### src/rtl/decoder_pkg.sv
// Shared constants and segment table for the keypad digit decoder.
// Imported by decoder and bcd_to_seg.
package decoder_pkg;

    localparam logic [6:0] BLANK_SEG  = 7'b1111111;
    localparam int         MAX_DIGITS = 4;
    localparam int         MAX_CODE   = 9;

    // Active-low patterns, bit order g..a, indexed by BCD code.
    localparam logic [6:0] SEG_TABLE [0:9] = '{
        7'b1000000,
        7'b1111001,
        7'b0100100,
        7'b0110000,
        7'b0011001,
        7'b0010010,
        7'b0000010,
        7'b1111000,
        7'b0000000,
        7'b0010000
    };

endpackage

### src/rtl/decoder_bcd_to_seg.sv
// BCD code to active-low seven-segment pattern (g..a), combinational.
// Ports: code (4-bit BCD in), seg (7-bit pattern out; blank for 10-15).
module bcd_to_seg
    import decoder_pkg::*;
(
    input  logic [3:0] code,
    output logic [6:0] seg
);

    always_comb begin
        seg = BLANK_SEG;
        if (code <= 4'(MAX_CODE))
            seg = SEG_TABLE[code];
    end

endmodule

### src/rtl/decoder.sv
// Keypad digit decoder: synchronizes load, buffers up to four BCD digits,
// and drives four seven-segment patterns plus the binary value.
// Ports: clk, rst_n (sync, active-low), data, load, enable, clear in;
//        hex0..hex3, value, count, new_digit, err out.
module decoder
    import decoder_pkg::*;
(
    input  logic        clk,
    input  logic        rst_n,
    input  logic [3:0]  data,
    input  logic        load,
    input  logic        enable,
    input  logic        clear,
    output logic [6:0]  hex0,
    output logic [6:0]  hex1,
    output logic [6:0]  hex2,
    output logic [6:0]  hex3,
    output logic [13:0] value,
    output logic [2:0]  count,
    output logic        new_digit,
    output logic        err
);

    logic        s1, s2, s3;
    logic        load_pulse;
    logic        take;
    logic        accept;
    logic        reject;
    logic [3:0]  d [MAX_DIGITS];
    logic [3:0]  m [MAX_DIGITS];
    logic [6:0]  seg [MAX_DIGITS];
    logic [6:0]  hx [MAX_DIGITS];
    logic [13:0] value_next;

    function automatic logic [13:0] times10(input logic [13:0] x);
        return (x << 3) + (x << 1);
    endfunction

    assign load_pulse = s2 & ~s3;
    assign take       = load_pulse & enable & ~clear;
    assign accept     = take & (data <= 4'(MAX_CODE));
    assign reject     = take & (data > 4'(MAX_CODE));

    always_ff @(posedge clk) begin
        if (!rst_n) begin
            // Flops reset high so a load held across reset gives no edge.
            s1        <= 1'b1;
            s2        <= 1'b1;
            s3        <= 1'b1;
            count     <= '0;
            err       <= 1'b0;
            new_digit <= 1'b0;
            value     <= '0;
            for (int i = 0; i < MAX_DIGITS; i++)
                d[i] <= '0;
        end else begin
            s1        <= load;
            s2        <= s1;
            s3        <= s2;
            new_digit <= accept;
            value     <= value_next;
            if (clear) begin
                count <= '0;
                err   <= 1'b0;
                for (int i = 0; i < MAX_DIGITS; i++)
                    d[i] <= '0;
            end else if (accept) begin
                d[3] <= d[2];
                d[2] <= d[1];
                d[1] <= d[0];
                d[0] <= data;
                if (count < 3'(MAX_DIGITS))
                    count <= count + 3'd1;
            end else if (reject) begin
                err <= 1'b1;
            end
        end
    end

    // Positions at or beyond count contribute nothing.
    always_comb begin
        for (int i = 0; i < MAX_DIGITS; i++)
            m[i] = (3'(i) < count) ? d[i] : 4'd0;
    end

    // Horner form keeps everything in shift-add; 9999 fits in 14 bits.
    always_comb begin
        value_next = {10'd0, m[3]};
        value_next = times10(value_next) + {10'd0, m[2]};
        value_next = times10(value_next) + {10'd0, m[1]};
        value_next = times10(value_next) + {10'd0, m[0]};
    end

    for (genvar k = 0; k < MAX_DIGITS; k++) begin : g_seg
        bcd_to_seg u_seg (
            .code (d[k]),
            .seg  (seg[k])
        );
        assign hx[k] = (3'(k) < count) ? seg[k] : BLANK_SEG;
    end

    assign hex0 = hx[0];
    assign hex1 = hx[1];
    assign hex2 = hx[2];
    assign hex3 = hx[3];

endmodule

### config.mk
export PLATFORM = asap7
export DESIGN_NAME = decoder
export DESIGN_NICKNAME = d
export VERILOG_FILES = /design/src/rtl/decoder_pkg.sv /design/src/rtl/decoder_bcd_to_seg.sv /design/src/rtl/decoder.sv
export SDC_FILE = /design/constraint.sdc
export NUM_CORES = 1
export LEC_CHECK = 0
export BUFFER_PORTS_ARGS = -buffer_cell BUFx2_ASAP7_75t_R
export CORE_UTILIZATION = 50
export CORNER = TC
export CTS_CLUSTER_SIZE = 24
export DETAILED_ROUTE_END_ITERATION = 12
export PLACE_DENSITY_LB_ADDON = 0.2
export SLEW_MARGIN = 20
export SYNTH_ARGS = -nofsm -noshare
export SYNTH_HDL_FRONTEND = slang
export SYNTH_SLANG_ARGS = --single-unit
### constraint.sdc
# times in ps, capacitances in fF
create_clock -name clk -period 1345 [get_ports clk]
set_clock_uncertainty 10 [all_clocks]
set_input_delay 201.75 -clock clk [delete_from_list [all_inputs] [get_ports clk]]
set_output_delay 201.75 -clock clk [all_outputs]
set_load 1 [all_outputs]
==> results.json, run 1 <==
{
  "r2r_start": "d[3][1]$_SDFFCE_PN0P_",
  "via_count": 4382,
  "cts_max_path_buffers": 2,
  "clockPowerShare": 0.353,
  "grt_pass1_vias": 4067,
  "setup_tns_ps": 0,
  "cts_setup_buffers": 0,
  "grt-ovfl-total": 0,
  "utilization": 0.553,
  "io_pins": 56,
  "period_share": 0.721,
  "p_comb_frac": 0.034,
  "grt_max_degree": 31,
  "critPathRequiredTime_ps": 1387,
  "io_buffers": 55,
  "die_y_um": 12.7,
  "r2r_end": "value[13]$_SDFF_PN0_",
  "hp-class": "flip-flop to flip-flop",
  "path_class": "flip-flop to flip-flop",
  "track_usage": 0.0799,
  "path_max_fanout": 24,
  "slew_violations": 0,
  "dp_hpwl_um": 833,
  "cap_violations": 0,
  "cellPowerDensity_nw_per_um2": 877,
  "postRouteAntennaNets": 0,
  "fin_crit_ps": 969,
  "drive_above_1_share": 0.360,
  "seq_area_um2": 11.1,
  "start_util": 0.511,
  "rr_worst_depth": 18,
  "grt_first_pass_wirelength_mm": 1.79,
  "path_clk_slew_ps": 23,
  "cp.arrival_ps": 1011,
  "rrSetupSlack_ps": 376,
  "fp.dieArea_um2": 162,
  "sw_frac_of_total": 0.220,
  "dpl-instance-area_um2": 61.5,
  "slew_headroom": 0.359,
  "synth_cell_types": 41,
  "cts_resized": 0,
  "hold_end": "s2$_SDFF_PN1_",
  "avgSynthCellArea_um2": 0.115,
  "first_iter_violations": 138,
  "hold_start": "s1$_SDFF_PN1_",
  "cts_tree": "built",
  "gp_congestion": 0.534,
  "multi_input_area_um2": 41.3,
  "core_area_um2": 113,
  "cts_buffers": 5,
  "clkLatencyLatePin_ps": 56,
  "synth-seq-cells": 38,
  "nNetsFinal": 552,
  "rsz0062_at_grt": "no",
  "ys_warn_count": 1,
  "vias_per_cell": 7.17,
  "outcome": "completed",
  "netlist_instances": 498,
  "synthesis.nets": 518,
  "endpoint_kind": "flip-flop",
  "tightest_slew_ps": 205,
  "p_leak_uw": 0.0669,
  "postCtsHoldBufs": 0,
  "setup_violations": 0,
  "p_seq_frac": 0.613,
  "drc_errors": 0,
  "wl_per_cell_um": 1.73,
  "critPathLaunchType": "flip-flop",
  "finalHoldViolations": 0,
  "synth_area_um2": 57.5,
  "p_int_uw": 42.5,
  "h-tree-depth": 2,
  "fillCellCount": 645,
  "p_switching_uw": 12.0,
  "wirelength_mm": 1.06,
  "die_w_um": 12.7,
  "fin_hold_ws_ps": 36.4,
  "design_area_um2": 62.3,
  "cts.sinks": 38,
  "seq_area_frac_synth": 0.193,
  "peakVddDrop_mv": 0.666,
  "areaGrowthSynthToFinish_pct": 8.29,
  "hold_depth": 1,
  "cts_root_buf": "BUFx4",
  "first_pass_iters": 4,
  "fmax_mhz": 1030,
  "rows": 39,
  "diodes": 0
}
-- worst max-delay path, cell delays in order, from the launching register on --
cell	delay, ps
DFFHQNx1	141
NOR3x1	69
FAx1	69
INVx1	29
FAx1	158
XNOR2x2	54
FAx1	54
INVx1	30
FAx1	37
INVx1	23
OA211x2	40
AO21x1	27
AO211x2	28
AO21x1	36
AND2x4	30
OR4x1	45
AO21x1	27
AND5x1	26
OR3x1	26
-- logic make-up (layout without fill, tap and decap cells) --
logic type / Yosys count / after routing / share of synthesized area
flip-flops: 38 / 38 / 0.193
XOR/XNOR: 30 / 30 / 0.0837
AO/OA/AOI/OAI: 170 / 170 / 0.336
adder cells (fa/ha/maj): 16 / 16 / 0.0505
buffers and inverters: 89 / 124 / 0.0888
AND/OR/NAND/NOR: 155 / 155 / 0.249
-- cell usage in the layout (no fill, tap or decap), drive strengths merged --
master,instances
OA31,3
OA22,2
INV,58
AOI221,1
NOR3,4
MAJ,5
OR4,8
AO22,4
OA21,25
AO32,13
AO211,3
NAND3,2
BUF,66
AOI22,1
AO221,8
FA,11
AND3,17
AND2,23
DFFHQN,38
AOI21,11
OA211,10
OR3,31
NAND2,28
XOR2,10
AO21,71
OAI21,9
AND4,4
AOI211,4
OAI22,1
OR2,15
XNOR2,20
NOR2,21
AO31,4
AND5,2
-- per-layer routing --
layer	routed length, µm	GRT usage	vias up
M1	-	-	1785
M2	405	0.182	2365
M3	537	0.162	199
M4	85	0.0249	33
M5	27	0.0189	0
M6	0	0	0
M7	0	0	-
-- per-stage QoR --
| step | total power (µW) | worst slack (ps) | cells |
|---|---|---|---|
| 2_1_floorplan | 36.1 | 509 | 498 |
| 4_1_cts | 55.0 | 374 | 611 |
| 5_1_grt | 56.1 | 330 | 611 |
| 3_5_place_dp | 36.8 | 379 | 603 |
| 6_report | 54.6 | 376 | 611 |
| 3_3_place_gp | 36.8 | 393 | 603 |
-- flip-flops by register name, summed over array words and instances, names as in the netlist --
register	count
count	3
s3	1
s1	1
d	16
s2	1
new_digit	1
value	14
err	1
-- worst max-delay path by stage --
stage / endpoint / cells past startpoint / from
4_1_cts: value[13]$_SDFF_PN0_ / 18 / d[3][1]$_SDFFCE_PN0P_
6_report: value[13]$_SDFF_PN0_ / 18 / d[3][1]$_SDFFCE_PN0P_
2_1_floorplan: value[13]$_SDFF_PN0_ / 19 / d[3][1]$_SDFFCE_PN0P_
3_5_place_dp: value[12]$_SDFF_PN0_ / 16 / d[3][1]$_SDFFCE_PN0P_
3_3_place_gp: value[12]$_SDFF_PN0_ / 16 / d[3][1]$_SDFFCE_PN0P_
5_1_grt: value[13]$_SDFF_PN0_ / 18 / d[3][1]$_SDFFCE_PN0P_
-- cells in the mapped netlist --
cell type,instances,area (µm²)
OA22x2,2,0.292
AND4x1,4,0.408
NOR2x1,21,1.84
XOR2x2,10,1.60
OR4x1,8,0.816
NAND3x1,2,0.321
AO211x2,3,0.700
AOI21x1,11,1.28
MAJx2,5,0.656
AOI211x1,4,0.700
NOR3x1,4,0.642
AOI221x1,1,0.204
INVx1,56,2.45
OR2x2,15,1.31
OAI22x1,1,0.146
BUFx6f,3,0.437
AOI22x1,1,0.146
OA31x2,3,0.656
AO22x1,4,0.525
AO31x2,4,0.933
BUFx2,26,1.90
AND5x1,2,0.233
OR3x1,30,2.62
OR3x2,1,0.102
AO21x1,69,6.04
AND2x4,1,0.146
OA21x2,25,2.55
AO221x1,7,1.02
XNOR2x2,20,3.21
AO221x2,1,0.160
OAI21x1,9,1.05
OA211x2,10,1.17
BUFx3,3,0.262
AND3x1,17,1.49
NAND2x1,28,2.45
FAx1,11,2.25
AO32x1,13,1.52
AND2x2,22,1.92
AO21x2,2,0.204
INVx2,1,0.0583
DFFHQNx1,38,11.1
-- power by group through the flow --
stage	Sequential [µW]	Combinational (µW)	Clock, µW
floorplan	34.8	1.30	0
global placement	34.9	1.86	0
detailed placement	34.9	1.88	0
CTS	33.5	1.88	19.6
global route	33.5	2.00	20.6
finish	33.5	1.87	19.3
-- final cells by class --
| cell class | instances | share of cell area |
|---|---|---|
| Clock inverter | 1 | 0.00117 |
| Timing Repair Buffer | 59 | 0.0700 |
| Inverter | 57 | 0.0403 |
| Clock buffer | 7 | 0.0105 |
| Tap cell | 78 | 0.0365 |
| Multi-Input combinational cell | 371 | 0.663 |
| Sequential cell | 38 | 0.178 |
No activity file was read; power rests on OpenSTA's default activity.
==> run 2: changes to the inputs <==
==> constraint.sdc (replaced) <==
# times in ps, capacitances in fF
create_clock -name clk -period 979 [get_ports clk]
set_clock_uncertainty 10 [all_clocks]
set_input_delay 146.85 -clock clk [delete_from_list [all_inputs] [get_ports clk]]
set_output_delay 146.85 -clock clk [all_outputs]
set_load 1 [all_outputs]
==> results.json, run 2 (synthesis gave the netlist of run 1 again) <==
{
  "final_cell_mix": "AO21x1 (69), INVx1 (56), BUFx2 (55), DFFHQNx1 (38), OR3x1 (30)",
  "r2r_end": "value[13]$_SDFF_PN0_",
  "drive_above_1_share": 0.363,
  "peakVddDrop_mv": 0.854,
  "die_y_um": 12.7,
  "h-tree-depth": 2,
  "critPathLaunchType": "flip-flop",
  "io_buffers": 55,
  "m3_length_um": 531,
  "cts_root_buf": "BUFx4",
  "p_leak_uw": 0.0677,
  "layout_setup_ws_ps": 48.0,
  "core_area_um2": 113,
  "rsz0062_at_grt": "no",
  "cellPowerDensity_nw_per_um2": 1180,
  "final_common_cell": "AO21x1",
  "gp_congestion": 0.537,
  "fin_crit_ps": 931,
  "cts_max_path_buffers": 2,
  "grt-ovfl-total": 0,
  "path_max_fanout": 19,
  "io_pins": 56,
  "instances_no_fill": 613,
  "areaGrowthSynthToFinish_pct": 8.72,
  "diodes": 0,
  "clkLatencyLatePin_ps": 55,
  "m4_length_um": 83,
  "path_class": "flip-flop to flip-flop",
  "cp.arrival_ps": 972,
  "track_usage": 0.0801,
  "first_pass_iters": 4,
  "top_register": "d",
  "rrSetupSlack_ps": 48,
  "slowest_stage": "FAx1",
  "postRouteAntennaNets": 0,
  "first_iter_violations": 114,
  "dpl-instance-area_um2": 61.9,
  "cts.sinks": 38,
  "drc_errors": 0,
  "hp-class": "flip-flop to flip-flop",
  "die_w_um": 12.7,
  "period_share": 0.951,
  "postCtsHoldBufs": 0,
  "cts_setup_buffers": 0,
  "dpl_worst_slack_ps": 52.6,
  "outcome": "completed",
  "largest_reg_flops": 16,
  "wl_m2_um": 422,
  "grt_max_degree": 22,
  "vias_per_cell": 7.22,
  "wl_per_cell_um": 1.73,
  "multi_input_area_um2": 41.3,
  "hold_end": "s2$_SDFF_PN1_",
  "hold_depth": 1,
  "setup_violations": 0,
  "dp_hpwl_um": 828,
  "path_clk_slew_ps": 22,
  "cpPeakStageDelay_ps": 118,
  "nNetsFinal": 556,
  "rr_worst_depth": 19,
  "critPathRequiredTime_ps": 1020,
  "endpoint_kind": "flip-flop",
  "grt_pass1_vias": 4046,
  "seq_area_um2": 11.1,
  "start_util": 0.511,
  "cp_common_cell": "FAx1",
  "cts_buffers": 5,
  "cap_violations": 0,
  "slew_headroom": 0.327,
  "finalHoldViolations": 0,
  "cts_resized": 0,
  "cts_tree": "built",
  "fmax_mhz": 1070,
  "reg_top3": "d (16), value (14), count (3)",
  "dp_cells": 607,
  "via_count": 4426,
  "fp.dieArea_um2": 162,
  "crit_chain": "BUFx3 -> OA21x2 -> OR4x1 -> NAND2x1 -> FAx1 -> FAx1 -> INVx1 -> FAx1 -> INVx1 -> XNOR2x2 -> FAx1 -> INVx1 -> FAx1 -> FAx1 -> MAJx2 -> AO21x2 -> AO21x1 -> AND5x1 -> OR3x1",
  "tightest_slew_ps": 215,
  "setup_tns_ps": 0,
  "wirelength_mm": 1.06,
  "grt_first_pass_wirelength_mm": 1.81,
  "design_area_um2": 62.5,
  "fillCellCount": 617,
  "rows": 39,
  "slew_violations": 0,
  "fin_total_pwr_uw": 73.8,
  "hold_start": "s1$_SDFF_PN1_",
  "r2r_start": "count[2]$_SDFFE_PP0P_"
}
## run 2: report_power, final
| group | switching [µW] | internal [µW] | total, µW |
|---|---|---|---|
| combinational | 1.53 | 0.959 | 2.54 |
| clock | 14.1 | 11.2 | 25.3 |
| sequential | 0.152 | 45.8 | 46.0 |
## run 2: final cells by class
class,count,share of cell area
Multi-Input combinational cell,371,0.661
Inverter,57,0.0401
Tap cell,78,0.0364
Clock buffer,6,0.0100
Sequential cell,38,0.177
Timing Repair Buffer,63,0.0753
## run 2: how the worst max path moves through the flow
stage | cells after the start | startpoint | end | slack, ps
after global routing | 19 | count[2]$_SDFFE_PP0P_ | value[13]$_SDFF_PN0_ | 8
after CTS | 19 | count[2]$_SDFFE_PP0P_ | value[13]$_SDFF_PN0_ | 50
after global placement | 20 | count[2]$_SDFFE_PP0P_ | value[13]$_SDFF_PN0_ | 69
after detailed placement | 19 | count[2]$_SDFFE_PP0P_ | value[13]$_SDFF_PN0_ | 53
final | 19 | count[2]$_SDFFE_PP0P_ | value[13]$_SDFF_PN0_ | 48
after floorplan | 19 | d[3][1]$_SDFFCE_PN0P_ | value[13]$_SDFF_PN0_ | 143
## run 2: critical path, delay by kind of cell, from the launching register on
kind / cells / cell delay [ps]
adders and majority gates: 7 / 411
buffers and inverters: 4 / 145
and+or+nand+nor: 4 / 124
DFF: 1 / 94
AOI/OAI and AO/OA: 3 / 90
xor gates and xnor gates: 1 / 48
## run 2: metal layers
layer,global-route usage,vias up,share of wire
M1,-,1791,-
M5,0.0177,0,0.022
M7,0,-,0
M3,0.163,218,0.50
M4,0.0183,30,0.078
M2,0.189,2387,0.40
M6,0,0,0
## run 2: metrics by stage
stage	utilization	hold slack (ps)
after floorplan	-	35.7
after global placement	0.550	36.0
after detailed placement	0.550	36.6
after CTS	0.555	36.7
after global routing	0.555	38.1
final	0.555	36.2
==> run 3: changes to the inputs <==
--- a/config.mk
+++ b/config.mk
@@ -10,7 +10,7 @@
 export CORNER = TC
 export CTS_CLUSTER_SIZE = 24
 export DETAILED_ROUTE_END_ITERATION = 12
-export PLACE_DENSITY_LB_ADDON = 0.2
+export PLACE_DENSITY = 0.78
 export SLEW_MARGIN = 20
 export SYNTH_ARGS = -nofsm -noshare
 export SYNTH_HDL_FRONTEND = slang
==> results.json, run 3 (synthesis gave the netlist of run 1 again) <==
{
  "outcome": "completed",
  "cpPeakStageDelay_ps": 150,
  "grt-ovfl-total": 0,
  "rows": 39,
  "fin_crit_ps": 939,
  "diodes": 0,
  "slew_headroom": 0.352,
  "start_util": 0.511,
  "io_pins": 56,
  "fmax_mhz": 1060,
  "slew_violations": 0,
  "cts.sinks": 38,
  "drc_errors": 0,
  "cp_num_buf_inv": 3,
  "setup_tns_ps": 0,
  "cellPowerDensity_nw_per_um2": 1200,
  "cp_common_cell": "FAx1",
  "gp_congestion": 0.589,
  "p_leak_uw": 0.0682,
  "vias_per_cell": 7.25,
  "slowest_stage": "FAx1",
  "critPathRequiredTime_ps": 1021,
  "rsz0062_at_grt": "no",
  "cts_resized": 0,
  "p_seq_frac": 0.608,
  "path_clk_slew_ps": 23,
  "cts_max_path_buffers": 2,
  "cts_root_buf": "BUFx4",
  "nNetsFinal": 558,
  "grt_pass1_vias": 4076,
  "clockPowerShare": 0.358,
  "final_cell_mix": "AO21x1 (69), INVx1 (56), BUFx2 (55), DFFHQNx1 (38), OR3x1 (30)",
  "postRouteAntennaNets": 0,
  "drive_above_1_share": 0.366,
  "path_class": "flip-flop to flip-flop",
  "tightest_slew_ps": 207,
  "dp_hpwl_um": 841,
  "fin_hold_ws_ps": 37.2,
  "sw_frac_of_total": 0.228,
  "via_count": 4466,
  "core_area_um2": 113,
  "reg_top3": "d (16), value (14), count (3)",
  "cts_buffers": 5,
  "p_switching_uw": 17.2,
  "first_pass_iters": 4,
  "die_y_um": 12.7,
  "first_iter_violations": 167,
  "fp.dieArea_um2": 162,
  "cts_tree": "built",
  "path_max_fanout": 11,
  "largest_reg_flops": 16,
  "grt_max_degree": 22,
  "track_usage": 0.0803,
  "top_register": "d",
  "p_comb_frac": 0.034,
  "finalHoldViolations": 0,
  "critPathLaunchType": "flip-flop",
  "areaGrowthSynthToFinish_pct": 9.16,
  "peakVddDrop_mv": 0.699,
  "cap_violations": 0,
  "grt_first_pass_wirelength_mm": 1.80,
  "clkLatencyLatePin_ps": 56,
  "wl_per_cell_um": 1.75,
  "hp-class": "flip-flop to flip-flop",
  "p_int_uw": 58.3,
  "instances_no_fill": 616,
  "die_w_um": 12.7,
  "dp_cells": 607,
  "cp.arrival_ps": 982,
  "wirelength_mm": 1.08,
  "period_share": 0.959,
  "final_common_cell": "AO21x1",
  "io_buffers": 55,
  "setup_violations": 0,
  "critPathTopFamily": "adder cells",
  "h-tree-depth": 2,
  "endpoint_kind": "flip-flop",
  "crit_chain": "OA21x2 -> NOR2x1 -> XNOR2x2 -> FAx1 -> INVx1 -> FAx1 -> XNOR2x2 -> FAx1 -> INVx1 -> FAx1 -> INVx1 -> OA211x2 -> AO21x1 -> AO211x2 -> AO21x1 -> AND2x4 -> OR4x1 -> AO21x1 -> AND5x1 -> OR3x1"
}
==> run 3: cell count changes in the layout (fill, tap and decap cells not counted), sizes merged <==
cell | before | now
INV | 57 | 58
BUF | 69 | 71
==> run 3: routing by layer <==
metal,wire length [µm],global-route usage,vias to the layer above
M7,0,0,-
M4,96,0.0217,28
M1,-,-,1796
M5,27,0.0187,0
M6,0,0,0
M3,550,0.165,242
M2,405,0.183,2400
==> run 3: repair_timing <==
item / 4_1_cts / 5_1_grt
hold buffers: 0 / 0
setup endpoints to repair: 0 / 1
setup buffers: 0 / 2
hold endpoints to repair: 0 / 0
==> run 3: worst paths after layout <==
path / from / endpoint / slack, ps / cells after the start
setup reg to reg: count[2]$_SDFFE_PP0P_ / value[13]$_SDFF_PN0_ / 40 / 20
hold reg to reg: s1$_SDFF_PN1_ / s2$_SDFF_PN1_ / 37 / 1
hold / removal: s1$_SDFF_PN1_ / s2$_SDFF_PN1_ / 37 / 1
setup / recovery: count[2]$_SDFFE_PP0P_ / value[13]$_SDFF_PN0_ / 40 / 20
==> run 3: area by class of cell <==
cell class / count / area [µm²]
fillers: 603 / 49.8
multi-input cells: 371 / 41.3
flip-flops and latches: 38 / 11.1
repair buffers: 65 / 4.88
inverters: 57 / 2.51
well taps: 78 / 2.27
clock buffers: 6 / 0.627
clock inverters: 1 / 0.0729
==> run 3: worst register-to-register path, stage by stage, from the launching register on <==
cell and delay [ps]:
DFFHQNx1 91, OA21x2 50, NOR2x1 18, XNOR2x2 39, FAx1 52, INVx1 29, FAx1 150, XNOR2x2 64
FAx1 53, INVx1 30, FAx1 36, INVx1 23, OA211x2 41, AO21x1 28, AO211x2 29, AO21x1 36
AND2x4 31, OR4x1 46, AO21x1 28, AND5x1 27, OR3x1 26
==> run 3: stage by stage <==
step	setup WS [ps]	util	power, µW	instance area (µm²)
5_1_grt	7.02	0.557	77.5	62.8
6_report	39.7	0.557	75.6	62.8
4_1_cts	36.6	0.556	76.2	62.6
2_1_floorplan	143	-	49.6	57.5
3_5_place_dp	41.3	0.550	50.5	61.9
3_3_place_gp	51.7	0.550	50.5	61.9
==> run 3: power groups by stage <==
| stage | sequential (µW) | clock [µW] | combinational, µW |
|---|---|---|---|
| 2_1_floorplan | 47.9 | 0 | 1.77 |
| 3_3_place_gp | 47.9 | 0 | 2.54 |
| 3_5_place_dp | 47.9 | 0 | 2.55 |
| 4_1_cts | 46.0 | 27.7 | 2.55 |
| 5_1_grt | 46.0 | 28.9 | 2.68 |
| 6_report | 46.0 | 27.1 | 2.56 |
